**src/rtl/cmd_initiator_fsm.sv**
```systemverilog
// Initiator for the cmd/rsp valid-ready handshake. It issues num_cmds command+response pairs per start pulse.
// Optional per-phase wait timeout is enabled by defining CMD_INITIATOR_TIMEOUT_EN.
module cmd_initiator_fsm #(
    parameter int unsigned CNT_W   = 8,
    parameter int unsigned TIMEOUT = 16
) (
    input  logic             clk,
    input  logic             rst,
    input  logic             start,
    input  logic [CNT_W-1:0] num_cmds,
    output logic             cmd_vld,
    input  logic             cmd_rdy,
    input  logic             rsp_vld,
    output logic             rsp_rdy,
    output logic             busy,
    output logic             done,
    output logic             err,
    output logic [CNT_W-1:0] cmd_count
);

    typedef enum logic [1:0] {S_IDLE, S_CMD, S_RSP, S_ERR} state_t;

    state_t           state, state_nxt;
    logic [CNT_W-1:0] num_q, num_nxt, count_nxt, count_inc;
    logic             cmd_vld_nxt, rsp_rdy_nxt, busy_nxt, done_nxt, err_nxt;
    logic             cmd_hs, rsp_hs, timeout_hit;

    if (TIMEOUT < 1 || TIMEOUT > 65535) begin : g_bad_timeout
        $error("cmd_initiator_fsm: TIMEOUT must be in 1..65535");
    end

    assign cmd_hs    = cmd_vld & cmd_rdy;
    assign rsp_hs    = rsp_rdy & rsp_vld;
    assign count_inc = cmd_count + CNT_W'(1);

`ifdef CMD_INITIATOR_TIMEOUT_EN
    logic [15:0] wait_cnt;

    // busy is exactly "in CMD or RSP", so the count restarts on every phase entry via the handshake or IDLE.
    always_ff @(posedge clk or posedge rst) begin
        if (rst)
            wait_cnt <= '0;
        else if (busy && !cmd_hs && !rsp_hs)
            wait_cnt <= wait_cnt + 16'd1;
        else
            wait_cnt <= '0;
    end

    assign timeout_hit = busy && !cmd_hs && !rsp_hs && (wait_cnt == 16'(TIMEOUT - 1));
`else
    assign timeout_hit = 1'b0;
`endif

    // NOTE: sequential state uses non-blocking assignments so every register samples pre-edge values.
    always_ff @(posedge clk or posedge rst) begin
        if (rst) begin
            state     <= S_IDLE;
            num_q     <= '0;
            cmd_count <= '0;
            cmd_vld   <= 1'b0;
            rsp_rdy   <= 1'b0;
            busy      <= 1'b0;
            done      <= 1'b0;
            err       <= 1'b0;
        end else begin
            state     <= state_nxt;
            num_q     <= num_nxt;
            cmd_count <= count_nxt;
            cmd_vld   <= cmd_vld_nxt;
            rsp_rdy   <= rsp_rdy_nxt;
            busy      <= busy_nxt;
            done      <= done_nxt;
            err       <= err_nxt;
        end
    end

    // NOTE: every variable gets a default before the case, so no path can infer a latch.
    always_comb begin
        state_nxt   = state;
        num_nxt     = num_q;
        count_nxt   = cmd_count;
        cmd_vld_nxt = cmd_vld;
        rsp_rdy_nxt = rsp_rdy;
        busy_nxt    = busy;
        done_nxt    = 1'b0;
        err_nxt     = err;

        unique case (state)
            S_IDLE, S_ERR: begin
                if (start) begin
                    count_nxt = '0;
                    err_nxt   = 1'b0;
                    if (num_cmds != '0) begin
                        num_nxt     = num_cmds;
                        state_nxt   = S_CMD;
                        cmd_vld_nxt = 1'b1;
                        busy_nxt    = 1'b1;
                    end else begin
                        state_nxt = S_IDLE;
                        done_nxt  = 1'b1;
                    end
                end
            end
            S_CMD: begin
                if (cmd_hs) begin
                    state_nxt   = S_RSP;
                    cmd_vld_nxt = 1'b0;
                    rsp_rdy_nxt = 1'b1;
                end else if (timeout_hit) begin
                    state_nxt   = S_ERR;
                    cmd_vld_nxt = 1'b0;
                    busy_nxt    = 1'b0;
                    err_nxt     = 1'b1;
                end
            end
            S_RSP: begin
                if (rsp_hs) begin
                    rsp_rdy_nxt = 1'b0;
                    count_nxt   = count_inc;
                    if (count_inc == num_q) begin
                        state_nxt = S_IDLE;
                        busy_nxt  = 1'b0;
                        done_nxt  = 1'b1;
                    end else begin
                        state_nxt   = S_CMD;
                        cmd_vld_nxt = 1'b1;
                    end
                end else if (timeout_hit) begin
                    state_nxt   = S_ERR;
                    rsp_rdy_nxt = 1'b0;
                    busy_nxt    = 1'b0;
                    err_nxt     = 1'b1;
                end
            end
            default: state_nxt = S_IDLE;
        endcase
    end

endmodule

```
**config.mk**
```make
export PLATFORM = asap7
export DESIGN_NAME = cmd_initiator_fsm
export DESIGN_NICKNAME = d
export VERILOG_FILES = /design/src/rtl/cmd_initiator_fsm.sv
export SDC_FILE = /design/constraint.sdc
export NUM_CORES = 1
export LEC_CHECK = 0
export ABC_AREA = 1
export BUFFER_PORTS_ARGS = -buffer_cell BUFx3_ASAP7_75t_R
export CAP_MARGIN = 20
export CORE_MARGIN = 1
export CORE_UTILIZATION = 61
export CORNER = TC
export CTS_CLUSTER_DIAMETER = 8
export DETAILED_ROUTE_END_ITERATION = 16
export GPL_ROUTABILITY_DRIVEN = 0
export PLACE_DENSITY_LB_ADDON = 0.12
export SETUP_SLACK_MARGIN = 40.0
export SLEW_MARGIN = 20
export SYNTH_ARGS = -nofsm -noshare
export SYNTH_HDL_FRONTEND = slang
export SYNTH_SLANG_ARGS = --single-unit
```
**constraint.sdc**
```tcl
# times in ps, capacitances in fF
create_clock -name clk -period 830 [get_ports clk]
set_input_delay 83 -clock clk [delete_from_list [all_inputs] [get_ports clk]]
set_output_delay 83 -clock clk [all_outputs]
set_load 1 [all_outputs]
```
**asap7_excerpts/config.mk**
```make
# Excerpt of asap7/config.mk
# A value set with ?= is a default, which the design's own settings replace.
export DONT_USE_CELLS          = *x1p*_ASAP7* *xp*_ASAP7*
export DONT_USE_CELLS          += SDF* ICG*
export PLACE_DENSITY ?= 0.60
export MIN_ROUTING_LAYER       ?= M2
export MIN_CLK_ROUTING_LAYER   ?= M4
export MAX_ROUTING_LAYER       ?= M7
```
**asap7_excerpts/tech.lef**
```lef
# Excerpt of asap7/lef/asap7_tech_1x_201209.lef
LAYER M1
  TYPE ROUTING ;
  DIRECTION VERTICAL ;
  PITCH 0.036 ;
  WIDTH 0.018 ;
END M1
LAYER M2
  TYPE ROUTING ;
  DIRECTION HORIZONTAL ;
  WIDTH 0.018 ;
  PITCH 0.045 0.036 ;
END M2
LAYER M3
  TYPE ROUTING ;
  DIRECTION VERTICAL ;
  PITCH 0.036 ;
  WIDTH 0.018 ;
END M3
LAYER M4
  TYPE ROUTING ;
  DIRECTION HORIZONTAL ;
  PITCH 0.048 ;
  WIDTH 0.024 ;
END M4
LAYER M5
  TYPE ROUTING ;
  DIRECTION VERTICAL ;
  PITCH 0.048 ;
  WIDTH 0.024 ;
END M5
LAYER M6
  TYPE ROUTING ;
  DIRECTION HORIZONTAL ;
  PITCH 0.064 ;
  WIDTH 0.032 ;
END M6
LAYER M7
  TYPE ROUTING ;
  DIRECTION VERTICAL ;
  PITCH 0.064 ;
  WIDTH 0.032 ;
  TYPE ROUTING ;
  DIRECTION VERTICAL ;
END M7
# Excerpt of asap7/lef/asap7sc7p5t_28_R_1x_220121a.lef
SITE asap7sc7p5t
  CLASS CORE ;
  SIZE 0.054 BY 0.270 ;
END asap7sc7p5t
```
**asap7_excerpts/setRC.tcl**
```tcl
# Excerpt of asap7/setRC.tcl
# Resistance in kohm and capacitance in fF, per um of wire. Final timing uses extracted values instead.
set_layer_rc -layer M2 -resistance 4.62311E-02 -capacitance 1.84542E-01
set_layer_rc -layer M3 -resistance 3.63251E-02 -capacitance 1.53955E-01
set_layer_rc -layer M4 -resistance 2.03083E-02 -capacitance 1.89434E-01
set_layer_rc -layer M5 -resistance 1.93005E-02 -capacitance 1.71593E-01
set_layer_rc -layer M6 -resistance 1.18619E-02 -capacitance 1.76146E-01
set_layer_rc -layer M7 -resistance 1.25311E-02 -capacitance 1.47030E-01
set_wire_rc -signal -resistance 3.23151E-02 -capacitance 1.73323E-01
set_wire_rc -clock -resistance 5.13971E-02 -capacitance 1.44549E-01
```
**asap7_excerpts/cells.lib**
```liberty
/* Excerpt of the cell library that the flow read, with its values unchanged. It holds, for a
   selection of cell families, the type with the most instances after synthesis of the first run.
   Some cells of the worst setup path after synthesis of the first run are included. Delay tables
   are given for some arcs of that path. All files have the units and conditions of the first.
   Everything else is left out. */
/* asap7/lib/NLDM/asap7sc7p5t_INVBUF_RVT_TT_nldm_220122.lib.gz */
library (asap7sc7p5t_INVBUF_RVT_TT_nldm_211120) {
  delay_model : table_lookup;
  capacitive_load_unit (1,ff);
  leakage_power_unit : "1pW";
  time_unit : "1ps";
  voltage_unit : "1V";
  input_threshold_pct_fall : 50;
  input_threshold_pct_rise : 50;
  nom_temperature : 25;
  nom_voltage : 0.7;
  output_threshold_pct_fall : 50;
  output_threshold_pct_rise : 50;
  slew_lower_threshold_pct_fall : 10;
  slew_lower_threshold_pct_rise : 10;
  slew_upper_threshold_pct_fall : 90;
  slew_upper_threshold_pct_rise : 90;
  operating_conditions (PVT_0P7V_25C) {
    process : 1;
    temperature : 25;
    voltage : 0.7;
  }
  lu_table_template (delay_template_7x7_x1) {
    variable_1 : input_net_transition;
    variable_2 : total_output_net_capacitance;
  }
  cell (INVx1_ASAP7_75t_R) {
    area : 0.04374;
    leakage_power () {
      value : 51.1588;
    }
    pin (Y) {
      direction : output;
      function : "!A";
    }
    pin (A) {
      direction : input;
      capacitance : 0.619928;
    }
  }
  cell (INVx4_ASAP7_75t_R) {
    area : 0.08748;
    pin (Y) {
      direction : output;
      function : "!A";
      timing () {
        related_pin : "A";
        timing_sense : negative_unate;
        timing_type : combinational;
        cell_fall (delay_template_7x7_x1) {
          index_1 ("5, 10, 20, 40, 80, 160, 320");
          index_2 ("2.88, 5.76, 11.52, 23.04, 46.08, 92.16, 184.32");
          values ( \
            "5.77387, 8.1719, 12.8876, 22.3056, 41.0858, 78.6737, 153.832", \
            "7.3937, 9.92727, 14.6436, 24.0479, 42.7903, 80.4096, 155.504", \
            "9.68742, 13.0611, 18.2537, 27.7135, 46.4989, 84.037, 159.265", \
            "12.6876, 17.405, 24.3913, 34.9901, 53.5655, 91.2315, 166.59", \
            "16.5167, 23.0462, 32.7445, 46.9008, 68.0923, 105.41, 180.271", \
            "21.3209, 30.2569, 43.6063, 62.9161, 92.1205, 134.655, 209.699", \
            "26.8802, 39.1896, 57.7266, 84.6504, 124.323, 182.389, 268.219" \
          );
        }
      }
    }
    pin (A) {
      direction : input;
      capacitance : 2.33645;
    }
  }
}
/* asap7/lib/NLDM/asap7sc7p5t_OA_RVT_TT_nldm_211120.lib.gz */
library (asap7sc7p5t_OA_RVT_TT_nldm_211120) {
  cell (OAI21x1_ASAP7_75t_R) {
    area : 0.11664;
    leakage_power () {
      value : 140.085;
    }
    pin (Y) {
      direction : output;
      function : "(!A1 * !A2) + (!B)";
    }
    pin (A1) {
      direction : input;
      capacitance : 1.1124;
    }
    pin (A2) {
      direction : input;
      capacitance : 0.952497;
    }
    pin (B) {
      direction : input;
      capacitance : 1.25069;
    }
  }
}
/* asap7/lib/NLDM/asap7sc7p5t_SEQ_RVT_TT_nldm_220123.lib */
library (asap7sc7p5t_SEQ_RVT_TT_nldm_220123) {
  cell (DFFASRHQNx1_ASAP7_75t_R) {
    area : 0.37908;
    leakage_power () {
      value : 288.555;
    }
    pin (QN) {
      direction : output;
      function : "IQN";
    }
    pin (CLK) {
      direction : input;
      capacitance : 0.462899;
    }
    pin (D) {
      direction : input;
      capacitance : 0.561679;
    }
    pin (RESETN) {
      direction : input;
      capacitance : 0.73979;
    }
    pin (SETN) {
      direction : input;
      capacitance : 1.07945;
    }
    ff (IQN,IQNN) {
      clear : "!SETN";
      clocked_on : "CLK";
      next_state : "!D";
      preset : "!RESETN";
    }
  }
}
/* asap7/lib/NLDM/asap7sc7p5t_SIMPLE_RVT_TT_nldm_211120.lib.gz */
library (asap7sc7p5t_SIMPLE_RVT_TT_nldm_211120) {
  lu_table_template (delay_template_7x7_x1) {
    variable_1 : input_net_transition;
    variable_2 : total_output_net_capacitance;
  }
  cell (NAND2x1_ASAP7_75t_R) {
    area : 0.08748;
    leakage_power () {
      value : 91.2355;
    }
    pin (Y) {
      direction : output;
      function : "(!A) + (!B)";
      timing () {
        related_pin : "A";
        timing_sense : negative_unate;
        timing_type : combinational;
        cell_fall (delay_template_7x7_x1) {
          index_1 ("5, 10, 20, 40, 80, 160, 320");
          index_2 ("0.72, 1.44, 2.88, 5.76, 11.52, 23.04, 46.08");
          values ( \
            "7.47976, 9.5856, 13.7298, 21.9732, 38.4309, 71.3278, 137.124", \
            "8.81233, 10.9406, 15.108, 23.3538, 39.8414, 72.7334, 138.525", \
            "10.6367, 13.1409, 17.5877, 25.8649, 42.3261, 75.2554, 141.041", \
            "13.2224, 16.3091, 21.5071, 30.6774, 47.2905, 80.2345, 145.816", \
            "16.2852, 20.5129, 27.1652, 38.1793, 56.6533, 89.7456, 155.222", \
            "19.0939, 25.0875, 34.4201, 48.9438, 71.4605, 108.493, 174.931", \
            "19.7212, 28.5903, 42.0332, 62.3251, 92.2146, 137.981, 212.166" \
          );
        }
      }
    }
    pin (A) {
      direction : input;
      capacitance : 0.990183;
    }
    pin (B) {
      direction : input;
      capacitance : 0.990331;
    }
  }
  cell (NOR2x1_ASAP7_75t_R) {
    area : 0.08748;
    leakage_power () {
      value : 82.0628;
    }
    pin (Y) {
      direction : output;
      function : "(!A * !B)";
    }
    pin (A) {
      direction : input;
      capacitance : 1.00136;
    }
    pin (B) {
      direction : input;
      capacitance : 1.01718;
    }
  }
  cell (NOR2x2_ASAP7_75t_R) {
    area : 0.1458;
    pin (Y) {
      direction : output;
      function : "(!A * !B)";
      timing () {
        related_pin : "A";
        timing_sense : negative_unate;
        timing_type : combinational;
        cell_fall (delay_template_7x7_x1) {
          index_1 ("5, 10, 20, 40, 80, 160, 320");
          index_2 ("1.44, 2.88, 5.76, 11.52, 23.04, 46.08, 92.16");
          values ( \
            "8.76278, 11.2455, 16.0231, 25.4734, 44.2764, 81.7924, 156.787", \
            "10.4477, 12.9059, 17.7242, 27.2258, 45.9804, 83.4659, 158.431", \
            "13.5865, 16.426, 21.2654, 30.7164, 49.3939, 86.9304, 161.945", \
            "18.053, 21.9103, 27.9938, 37.7915, 56.8479, 94.0475, 168.771", \
            "24.284, 29.2631, 37.7358, 50.7992, 71.1425, 108.77, 183.167", \
            "32.8852, 39.7277, 51.1371, 69.0059, 96.1744, 137.75, 212.391", \
            "44.9719, 53.9471, 69.1675, 93.7369, 130.099, 186.405, 269.296" \
          );
        }
      }
    }
    pin (A) {
      direction : input;
      capacitance : 1.93079;
    }
    pin (B) {
      direction : input;
      capacitance : 2.05083;
    }
  }
}
```
* Word-level counts from Yosys, hierarchy flattened *
Cells that the tools add are included.

storage, ports and cells
  register bits = 23
  input bits = 13
  logic and storage cells = 64

operators by class
  $add $sub $neg = 1
  eq/ne operators = 10
  muxes and demuxes = 28
  bitwise operators = 4
  reduce and logical (&&, ||, !) cells = 13

operator list
  cell                                            number
  2-to-1 mux 1 bit                                17
  2-to-1 mux 8 bit                                2
  one-hot mux 8 bit (2 select lines)              1
  != test 2 bit (second input constant)           6
  AND reduction 3 bit                             4
  AND reduction 5 bit                             2
  adder 8 x 1 -> 8 bit (second input constant)    1
  == test 8 bit                                   1
  nonzero test 8 bit                              1
  2-to-1 mux 2 bit                                3
  one-hot mux 1 bit (2 select lines)              3
  one-hot mux 2 bit (3 select lines)              1
  == test 2 bit (second input constant)           2
  nonzero test 2 bit                              2
  OR reduction 2 bit                              2
  one-hot mux 1 bit (3 select lines)              1
  bitwise AND 1 bit                               2
  == test 2 x 1 -> 1 bit (second input constant)  1
  zero test 2 bit                                 1
  NOT 1 bit                                       2
  AND reduction 2 bit                             1

* Longest topological paths before layout *
Gate-level depths: netlist of the first run.

  depth in word-level cells = 5
  mapped depth = 10
  mapped depth without buffers = 10

* Worst setup path after synthesis of the first run *
OpenSTA, ideal clock, no wires.

  path kind = register -> register
  start point = register cmd_count[0]
  end point = register busy
  library setup time = 26.9 ps
  arrival = 284.9 ps
  required time = 803.1 ps
  path slack = 518.2 ps
  cell stages (with the launch flop) = 11
  buffers on the path = 0
  clock period less this slack = 311.8 ps
  cells stage by stage = DFFASRHQNx1 > NOR2x2 > NAND2x2 > INVx4 > NAND2x2 > NAND2x1 > XOR2x2 > NOR2x2 > NAND3x2 > AOI21x1 > OAI21x1

between the ends
  word-level cells in the longest chain between the ends = 4

RTL lines
  what                                  RTL line  source
  from (decl)                           18        output logic [CNT_W-1:0] cmd_count
  from (signal assigned)                68        cmd_count <= count_nxt;
  adder 8 x 1 -> 8 bit                  34        assign count_inc = cmd_count + CNT_W'(1);
  == test 8 bit                         120       if (count_inc == num_q) begin
  != test 2 bit (no source line)        -
  AND reduction 5 bit (no source line)  -
  to (signal assigned)                  71        busy <= busy_nxt;
  to (decl)                             15        output logic busy,

No other way between the ends.
A chain may end at the register's enable or synchronous reset.

* Worst setup path after layout of the first run *
Same ends and word-level chain as after synthesis.

* The excerpt's cells in the synthesized netlist of the first run *
instances and area
  cell              number  area of all instances (sq um)
  INVx1             28      1.225
  DFFASRHQNx1       22      8.340
  NAND2x1           12      1.050
  NOR2x1            10      0.875
  OAI21x1           9       1.050
  NOR2x2            4       0.583
  INVx4             1       0.087
  other types (20)  62      7.232
  total             148     20.441

* Slew, load and delay along the worst setup path after synthesis of the first run *
OpenSTA, ideal clock, no wires.

launch
  path kind = register -> register
  clock arrival at the launching flip-flop = 0.0 ps

arcs
  cell         pins     edge in and out  input transition (ps)  fanout  load capacitance (fF)  cell delay (ps)  arrival at the output (ps)
  DFFASRHQNx1  CLK->QN  rise->rise       0.0                    6       5.59                   76.6             76.6
  NOR2x2       B->Y     rise->fall       61.8                   7       8.15                   36.3             112.8
  NAND2x2      A->Y     fall->rise       41.2                   5       6.57                   34.1             146.9
  INVx4        A->Y     rise->fall       41.0                   2       4.08                   14.8             161.7
  NAND2x2      B->Y     fall->rise       16.2                   3       2.93                   15.7             177.3
  NAND2x1      A->Y     rise->fall       24.0                   1       0.92                   11.9             189.2
  XOR2x2       A->Y     fall->rise       13.8                   1       1.86                   36.1             225.4
  NOR2x2       A->Y     rise->fall       14.7                   1       2.64                   14.1             239.5
  NAND3x2      A->Y     fall->rise       16.0                   4       3.93                   19.2             258.7
  AOI21x1      A2->Y    rise->fall       32.6                   1       0.95                   13.7             272.4
  OAI21x1      A2->Y    fall->rise       16.0                   1       0.56                   12.5             284.9

end of the path
  arrival = 284.9 ps
  required time = 803.1 ps
  path slack = 518.2 ps

==> results of run 1 <==
==> metal layers <==
layer	vias to the layer above	wire length, um	part of all wire (%)	track usage (%)
M7	-	0	0	0
M5	0	12	3.4	2.11
M3	86	174	49	15.6
M4	15	35	9.9	3.01
M2	744	132	37	17.3
M1	541	-	-	-
M6	0	0	0	0
==> cell type report <==
cell class	count	area (um2)	share of cell area [%]
Timing Repair Buffer	24	2.10	8.42
Clock buffer	4	0.394	1.58
Tap cell	42	1.22	4.91
Multi-Input combinational cell	93	10.6	42.3
Tie cell	23	1.01	4.04
Inverter	29	1.31	5.26
Sequential cell	22	8.34	33.5
==> flip-flops by register name (all words and copies together), names as in the netlist <==
register and count:
busy 1, rsp_rdy 1, cmd_vld 1, num_q 8, done 1, state 2
cmd_count 8
==> cell families (layout without fill, tap and decap cells) <==
family,count (synthesis),count (layout)
AO/OA/AOI/OAI,38,38
XOR/XNOR,8,8
buffers and inverters,31,57
flip-flops,22,22
other,2,23
AND/OR/NAND/NOR,47,47
==> metrics by stage <==
| step | instance area (um2) | setup slack [ps] | std cells | hold WS (ps) | utilization [%] |
|---|---|---|---|---|---|
| finish | 24.9 | 495 | 237 | 49.0 | 76.8 |
| global route | 24.9 | 487 | 237 | 45.7 | 76.8 |
| CTS | 24.9 | 498 | 237 | 48.9 | 76.8 |
| detailed placement | 24.5 | 498 | 233 | 58.2 | 75.6 |
| global placement | 24.5 | 507 | 233 | 58.2 | 75.6 |
| floorplan | 21.4 | 518 | 169 | 55.1 | - |
==> report_power, final <==
part	total [mW]	internal (mW)	switching, mW
combinational	0.0739	0.0326	0.0413
sequential	0.0500	0.0404	0.00955
clock	0.0174	0.00778	0.00963
==> path summary, 6_finish.rpt <==
kind | to | from | cells past startpoint | slack [ps]
max | busy$_DFFE_PP0P_ | cmd_count[0]$_DFFE_PP0P_ | 10 | 495
min | num_q[6]$_DFFE_PP0P_ | num_cmds[6] | 2 | 49
max reg2reg | busy$_DFFE_PP0P_ | cmd_count[0]$_DFFE_PP0P_ | 10 | 495
min reg2reg | cmd_vld$_DFFE_PP0P_ | cmd_vld$_DFFE_PP0P_ | 1 | 56
max in group asynchronous | num_q[3]$_DFFE_PP0P_ | rst | 2 | 723
min in group asynchronous | done$_DFF_PP0_ | rst | 2 | 74
==> placed cells by master (no fill, tap or decap), types with 2 or more instances in the layout <==
cell type	instances
XNOR2x2	2
AO32x1	3
NOR2x2	4
AO22x1	4
AOI21x1	7
NAND2x2	2
XOR2x1	2
NAND3x1	3
XOR2x2	4
TIEHIx1	22
NOR3x1	2
AND2x2	5
OA21x2	5
OR4x1	2
NAND2x1	12
BUFx2	3
DFFASRHQNx1	22
OAI21x1	9
AO21x1	9
INVx1	28
NOR2x1	10
AND3x1	5
BUFx3	24
==> results.toml, run 1 <==
[cells_and_area]
fin_nets = 209
diodes = 0
layout-drive-gt1-share_pct = 26.7
area_delta_synth_final_pct = 22.0
nFillCells = 171

[yosys]
synthCells = 148
ys_async_sr_fraction_pct = 100
avgSynthCellArea_um2 = 0.138
synth_fa_ha_area_share_pct = 0
synth_top_cell_area_share_pct = 40.8
synth_ff_type = "DFFASRHQNx1"
yosysMostFrequentCell = "INVx1"
seq_area_frac_synth_pct = 40.8
synth_area_um2 = 20.4
synth_common_cells = "INVx1, DFFASRHQNx1, NAND2x1"
synth_compound_area_share_pct = 20.5
synthSimpleGateAreaFrac_pct = 24.8
synth_comb_area_leader = "simple AND/OR/NAND/NOR gates"
yosys.cell_types.count = 27
synthXorXnorAreaFrac_pct = 6.42
synth_area_leaders = "DFFASRHQNx1, INVx1, NAND2x1, OAI21x1, NOR2x1"
ys_warn_count = 1
synth_top_area_cell = "DFFASRHQNx1"
synth_seq_cells = 22

[floorplanning]
ios = 26
dieArea_um2 = 60.7
die_x_um = 7.79
die_height_um = 7.79
core_area_um2 = 32.5
fp-row-count = 21
start_util_pct = 63.0

[clock_tree]
clock-sinks = 22
clk_latency_ps = 48
cts_hold_buffers = 0
ctsHtreeMaxLevel = 1
cts.repair.resized = 0
cts_root_buffer = "BUFx2"
numCtsBuffers = 3
tritoncts = "built"
clockBufferDepth = 2
clk_pin_slew_ps = 38
cts_setup_buffers = 0

[routing]
ant_nets = 0
num_vias = 1386
drt_wl_total_um = 355
viasPerCell = 5.85
drt_drc_violations_left = 0
first_pass_iters = 2
drt_iter0_markers = 18
wl_per_cell_um = 1.50

[timing]
slew_headroom_pct = 41.6
finalHoldViolCount = 0
fmax_mhz = 2980
rsz0062_at_grt = "no"
period_needed_ps = 335
tightest_slew_ps = 187
setup_viol = 0
maxSlewViolCount = 0
fin_crit_sh_pct = 40.4
tns_ps = 0
skew_ps = 4.11

[global_route]
grt_pass1_wl_um = 590
overflow = 0
grtUsageTotal_pct = 7.73
grt_pass1_vias = 1313
grt_max_degree = 23

[critical_path]
cp.required_ps = 863
crit_slowest_cell = "DFFASRHQNx1"
crit_fanout = 7
cp_num_buf_inv = 1
critPathTopFamily = "simple AND/OR/NAND/NOR gates"
crit_path_end_kind = "flop"
crit_path_max_incr_delay_ps = 92
path_cells = "NOR2x2, NAND2x2, INVx4, NAND2x2, NAND2x1, XOR2x2, NOR2x2, NAND3x2, AOI21x1, OAI21x1"
worst-setup-path-type = "reg2reg"
critical_path_arrival_ps = 368
worstSetupStartpointType = "flop"

[power]
power.density_mw_per_mm2 = 5670
peakVddDrop_v = 0.00391
p_leak_nw = 17.2
finalPower_mw = 0.141

[job]
cap_violations = 0

[placed_design]
port_buffers = 24
hpwlAfterDp_um = 289

[run_status]
status = "finished clean"

[min_path]
worstHoldPathType = "in2reg"
(Power assumes the default switching activity.)
==> inputs of run 2 (changes only) <==
--- a/config.mk
+++ b/config.mk
@@ -9,7 +9,7 @@
 export BUFFER_PORTS_ARGS = -buffer_cell BUFx3_ASAP7_75t_R
 export CAP_MARGIN = 20
 export CORE_MARGIN = 1
-export CORE_UTILIZATION = 61
+export CORE_UTILIZATION = 56
 export CORNER = TC
 export CTS_CLUSTER_DIAMETER = 8
 export DETAILED_ROUTE_END_ITERATION = 16
==> constraint.sdc (replaced) <==
# times in ps, capacitances in fF
create_clock -name clk -period 320 [get_ports clk]
set_input_delay 32 -clock clk [delete_from_list [all_inputs] [get_ports clk]]
set_output_delay 32 -clock clk [all_outputs]
set_load 1 [all_outputs]
==> results.toml, run 2 (synthesized netlist as in run 1, its figures left out) <==
[clock_tree]
ctsHtreeMaxLevel = 1
clock-sinks = 22
clk_pin_slew_ps = 38
numCtsBuffers = 3
clockBufferDepth = 2
cts_root_buffer = "BUFx2"
clk_latency_ps = 48
tritoncts = "built"

[routing]
drt_iter0_markers = 30
viasPerCell = 5.71
wl_per_cell_um = 1.41
ant_nets = 0
m3_length_um = 185
wl_m2_um = 131
dr_wl_m4_um = 30
drt_wl_total_um = 357
drt_drc_violations_left = 0
first_pass_iters = 2
num_vias = 1444

[floorplanning]
dieArea_um2 = 64.7
die_height_um = 8.04
ios = 26
die_x_um = 8.04
core_area_um2 = 35.6
start_util_pct = 57.4
fp-row-count = 22

[timing]
period_needed_ps = 287
tightest_slew_ps = 188
fmax_mhz = 3480
rsz0062_at_grt = "yes"
tns_ps = 0
skew_ps = 4.34
finalHoldViolCount = 0
setup_viol = 0
maxSlewViolCount = 0
slew_headroom_pct = 41.3
fin_crit_sh_pct = 89.8

[critical_path]
crit_path_end_kind = "flop"
crit_start = "cmd_count[0]$_DFFE_PP0P_"
cp_num_buf_inv = 1
critical_path_arrival_ps = 317
cp.depth = 9
r2r_end = "state[0]$_DFFE_PP0P_"
critPathTopFamily = "simple AND/OR/NAND/NOR gates"
worst-setup-path-type = "reg2reg"
ff2ff_path_depth = 9
crit_fanout = 5
crit_slowest_cell = "DFFASRHQNx1"
cp.required_ps = 349
worstSetupStartpointType = "flop"
crit_path_max_incr_delay_ps = 78
r2r_slack_ps = 33
critPathCapture = "state[0]$_DFFE_PP0P_"
path_cells = "NOR2x2, NAND2x2, INVx4, NAND2x2, XOR2x1, XOR2x1, NAND3x2, AOI21x1, OAI21x1"
timing.rr.start = "cmd_count[0]$_DFFE_PP0P_"

[cells_and_area]
diodes = 0
fin_area_um2 = 26.3
nFillCells = 220
top_regs = "cmd_count (8), num_q (8), state (2)"
final_common_cell = "BUFx3"
final-instance-count-excl-fill = 253
final_cell_mix = "BUFx3, INVx1, DFFASRHQNx1, TIEHIx1, NAND2x1"
fin_nets = 223
area_delta_synth_final_pct = 28.9
layout-drive-gt1-share_pct = 33.0

[job]
cap_violations = 0

[global_route]
grt_pass1_vias = 1369
overflow = 0
grt_max_degree = 23
grt_pass1_wl_um = 604
grtUsageTotal_pct = 7.28

[power]
peakVddDrop_v = 0.00421
p_leak_nw = 19.8
power.density_mw_per_mm2 = 14000
finalPower_mw = 0.369

[min_path]
worstHoldPathType = "in2reg"

[placed_design]
dp_cells = 237
place_area_um2 = 24.8
port_buffers = 24
hpwlAfterDp_um = 282

[run_status]
status = "finished clean"
[run 2: cell count changes in the layout (fill, tap and decap cells not counted), sizes merged]
cell,change
BUF,+14
[run 2: report_power, final]
group          internal, mW  switching (mW)  leakage, nW  total (mW)
Combinational        0.0883           0.110         15.8       0.198
Clock                0.0202          0.0242        0.443      0.0444
Sequential            0.105          0.0213         3.62       0.126
Total                 0.213           0.155         19.8       0.369
[run 2: how the worst min path moves through the flow]
stage,startpoint,end,cells past startpoint
CTS,start,done$_DFF_PP0_,3
floorplan,start,done$_DFF_PP0_,2
finish,start,done$_DFF_PP0_,3
detailed placement,busy$_DFFE_PP0P_,busy$_DFFE_PP0P_,1
global route,start,done$_DFF_PP0_,3
global placement,busy$_DFFE_PP0P_,busy$_DFFE_PP0P_,1
[run 2: area by class of cell]
| cell class | count | area [um2] | share of cell area (%) |
|---|---|---|---|
| Sequential cell | 22 | 8.34 | 31.7 |
| Timing Repair Buffer | 38 | 3.32 | 12.6 |
| Clock buffer | 4 | 0.394 | 1.49 |
| Multi-Input combinational cell | 93 | 10.7 | 40.5 |
| Tap cell | 44 | 1.28 | 4.87 |
| Tie cell | 23 | 1.01 | 3.82 |
| Inverter | 29 | 1.33 | 5.04 |
[run 2: worst min-delay path: cells and delay by family]
| family | cells | cell delay, ps |
|---|---|---|
| buf+inv | 2 | 33 |
| compound gates | 1 | 11 |
[run 2: repair_timing]
| action | 4_1_cts | 5_1_grt |
|---|---|---|
| hold buffers | 4 | 0 |
| pin swaps | 6 | 4 |
| setup buffers | 6 | 2 |
| gates cloned | 0 | 0 |
| hold endpoints to repair | 4 | 0 |
| setup endpoints to repair | 8 | 4 |
| resized for setup | 3 | 2 |
[run 2: through the flow]
| step | utilization, % | hold WS (ps) | setup WS, ps |
|---|---|---|---|
| 2_1_floorplan | - | 39.2 | 8.82 |
| 3_3_place_gp | 69.6 | 58.1 | 22.5 |
| 3_5_place_dp | 69.6 | 56.8 | 14.6 |
| 4_1_cts | 73.4 | 6.81 | 31.3 |
| 5_1_grt | 74.0 | 6.26 | 20.2 |
| 6_report | 74.0 | 8.27 | 32.5 |
[run 2: metal layers]
layer  share of wire (%)  vias up  global-route usage (%)
M5                   2.5        0                    2.05
M7                     0        -                       0
M1                     -      569                       -
M3                    52       72                    15.4
M2                    37      789                    15.7
M4                   8.4       14                    2.33
M6                     0        0                       0
==> inputs of run 3 (changes only) <==
--- a/config.mk
+++ b/config.mk
@@ -7,7 +7,6 @@
 export LEC_CHECK = 0
 export ABC_AREA = 1
 export BUFFER_PORTS_ARGS = -buffer_cell BUFx3_ASAP7_75t_R
-export CAP_MARGIN = 20
 export CORE_MARGIN = 1
 export CORE_UTILIZATION = 56
 export CORNER = TC
==> constraint.sdc (replaced) <==
# times in ps, capacitances in fF
create_clock -name clk -period 320 [get_ports clk]
set_input_delay 48 -clock clk [delete_from_list [all_inputs] [get_ports clk]]
set_output_delay 48 -clock clk [all_outputs]
set_load 1 [all_outputs]
==> results.toml, run 3 (synthesized netlist as in run 1, its figures left out) <==
[timing]
tightest_slew_ps = 188
maxSlewViolCount = 0
period_needed_ps = 288
fmax_mhz = 3480
fin_crit_sh_pct = 89.9
fin_hold_ws_ps = 14.8
skew_ps = 4.41
setup_viol = 0
tns_ps = 0
finalHoldViolCount = 0
fin_ws_ps = 32.3
rsz0062_at_grt = "yes"
slew_headroom_pct = 41.3

[power]
sw_frac_of_total_pct = 42.1
p_int_mw = 0.213
p_comb_share_pct = 53.6
p_leak_nw = 19.6
power.density_mw_per_mm2 = 14100
seq_power_share_pct = 34.4
peakVddDrop_v = 0.00420
pwr-share-clk_pct = 12.0
net-switching-power_mw = 0.155

[global_route]
grt_pass1_vias = 1348
grt_max_degree = 23
grt_pass1_wl_um = 595
grtUsageTotal_pct = 7.12
overflow = 0

[routing]
num_vias = 1430
dr_wl_m4_um = 32
wl_m2_um = 129
viasPerCell = 5.74
first_pass_iters = 2
ant_nets = 0
drt_drc_violations_left = 0
m3_length_um = 180
drt_iter0_markers = 28
wl_per_cell_um = 1.41
drt_wl_total_um = 351

[critical_path]
critical_path_arrival_ps = 317
cp.required_ps = 349
crit_fanout = 5
worst-setup-path-type = "reg2reg"
crit_path_max_incr_delay_ps = 78
crit_slowest_cell = "DFFASRHQNx1"
critPathTopFamily = "simple AND/OR/NAND/NOR gates"
cp_num_buf_inv = 1
crit_path_end_kind = "flop"
worstSetupStartpointType = "flop"
path_cells = "NOR2x2, NAND2x2, INVx4, NAND2x2, XOR2x1, XOR2x1, NAND3x2, AOI21x1, OAI21x1"

[run_status]
status = "finished clean"

[job]
cap_violations = 0

[cells_and_area]
fin_nets = 219
top_regs = "cmd_count (8), num_q (8), state (2)"
diodes = 0
layout-drive-gt1-share_pct = 31.7
nFillCells = 223
final_common_cell = "BUFx3"
area_delta_synth_final_pct = 27.5
final_cell_mix = "BUFx3, INVx1, DFFASRHQNx1, TIEHIx1, NAND2x1"

[floorplanning]
fp-row-count = 22
ios = 26
dieArea_um2 = 64.7
die_height_um = 8.04
core_area_um2 = 35.6
start_util_pct = 57.4
die_x_um = 8.04

[clock_tree]
ctsHtreeMaxLevel = 1
tritoncts = "built"
numCtsBuffers = 3
clk_latency_ps = 47
cts_root_buffer = "BUFx2"
clk_pin_slew_ps = 38
clock-sinks = 22
clockBufferDepth = 2
cts_hold_buffers = 0

[placed_design]
port_buffers = 24
preCtsSetupSlack_ps = 14.6
hpwlAfterDp_um = 282

[min_path]
worstHoldPathType = "in2reg"
-- run 3: layout make-up --
cell class | count | area [um2] | share of cell area, %
Tap cell | 44 | 1.28 | 4.92
Sequential cell | 22 | 8.34 | 32.0
Tie cell | 23 | 1.01 | 3.86
Inverter | 29 | 1.33 | 5.09
Timing Repair Buffer | 34 | 3.03 | 11.6
Multi-Input combinational cell | 93 | 10.7 | 41.0
Clock buffer | 4 | 0.394 | 1.51
-- run 3: per-stage QoR --
| stage | cell area [um2] | power (mW) | instances | utilization, % |
|---|---|---|---|---|
| 2_1_floorplan | 21.4 | 0.291 | 169 | - |
| 3_3_place_gp | 24.8 | 0.320 | 237 | 69.6 |
| 3_5_place_dp | 24.8 | 0.324 | 237 | 69.6 |
| 4_1_cts | 25.8 | 0.369 | 247 | 72.6 |
| 5_1_grt | 26.1 | 0.384 | 249 | 73.2 |
| 6_report | 26.1 | 0.368 | 249 | 73.2 |
-- run 3: routing by layer --
layer  vias to the layer above  track usage (%)  share of wire, %
M1                         561                -                 -
M2                         784             15.8                37
M3                          71             14.7                51
M4                          14             2.27               9.1
M5                           0             2.05               2.6
M6                           0                0                 0
M7                           -                0                 0
-- run 3: worst paths after layout --
kind | from | slack (ps) | end | cells after the start
worst min register to register | busy$_DFFE_PP0P_ | 56 | busy$_DFFE_PP0P_ | 1
min in group asynchronous | rst | 40 | cmd_count[6]$_DFFE_PP0P_ | 2
max in group asynchronous | rst | 247 | busy$_DFFE_PP0P_ | 2
worst max register to register | cmd_count[0]$_DFFE_PP0P_ | 32 | state[0]$_DFFE_PP0P_ | 9
worst max-delay path | cmd_count[0]$_DFFE_PP0P_ | 32 | state[0]$_DFFE_PP0P_ | 9
worst min-delay path | num_cmds[3] | 15 | num_q[3]$_DFFE_PP0P_ | 2
-- run 3: power groups by stage --
stage                     Sequential, mW  Combinational, mW  Clock, mW
final                              0.126              0.197     0.0442
after detailed placement           0.129              0.195          0
after CTS                          0.126              0.198     0.0454
after global placement             0.129              0.191          0
after global routing               0.128              0.208     0.0475
after floorplan                    0.129              0.163          0
-- run 3: what timing repair did --
item	in CTS	in global routing
setup buffers	6	2
setup endpoints to repair	8	4
endpoints found under the hold margin	0	0
pin swaps	6	4
gates resized for setup	3	2
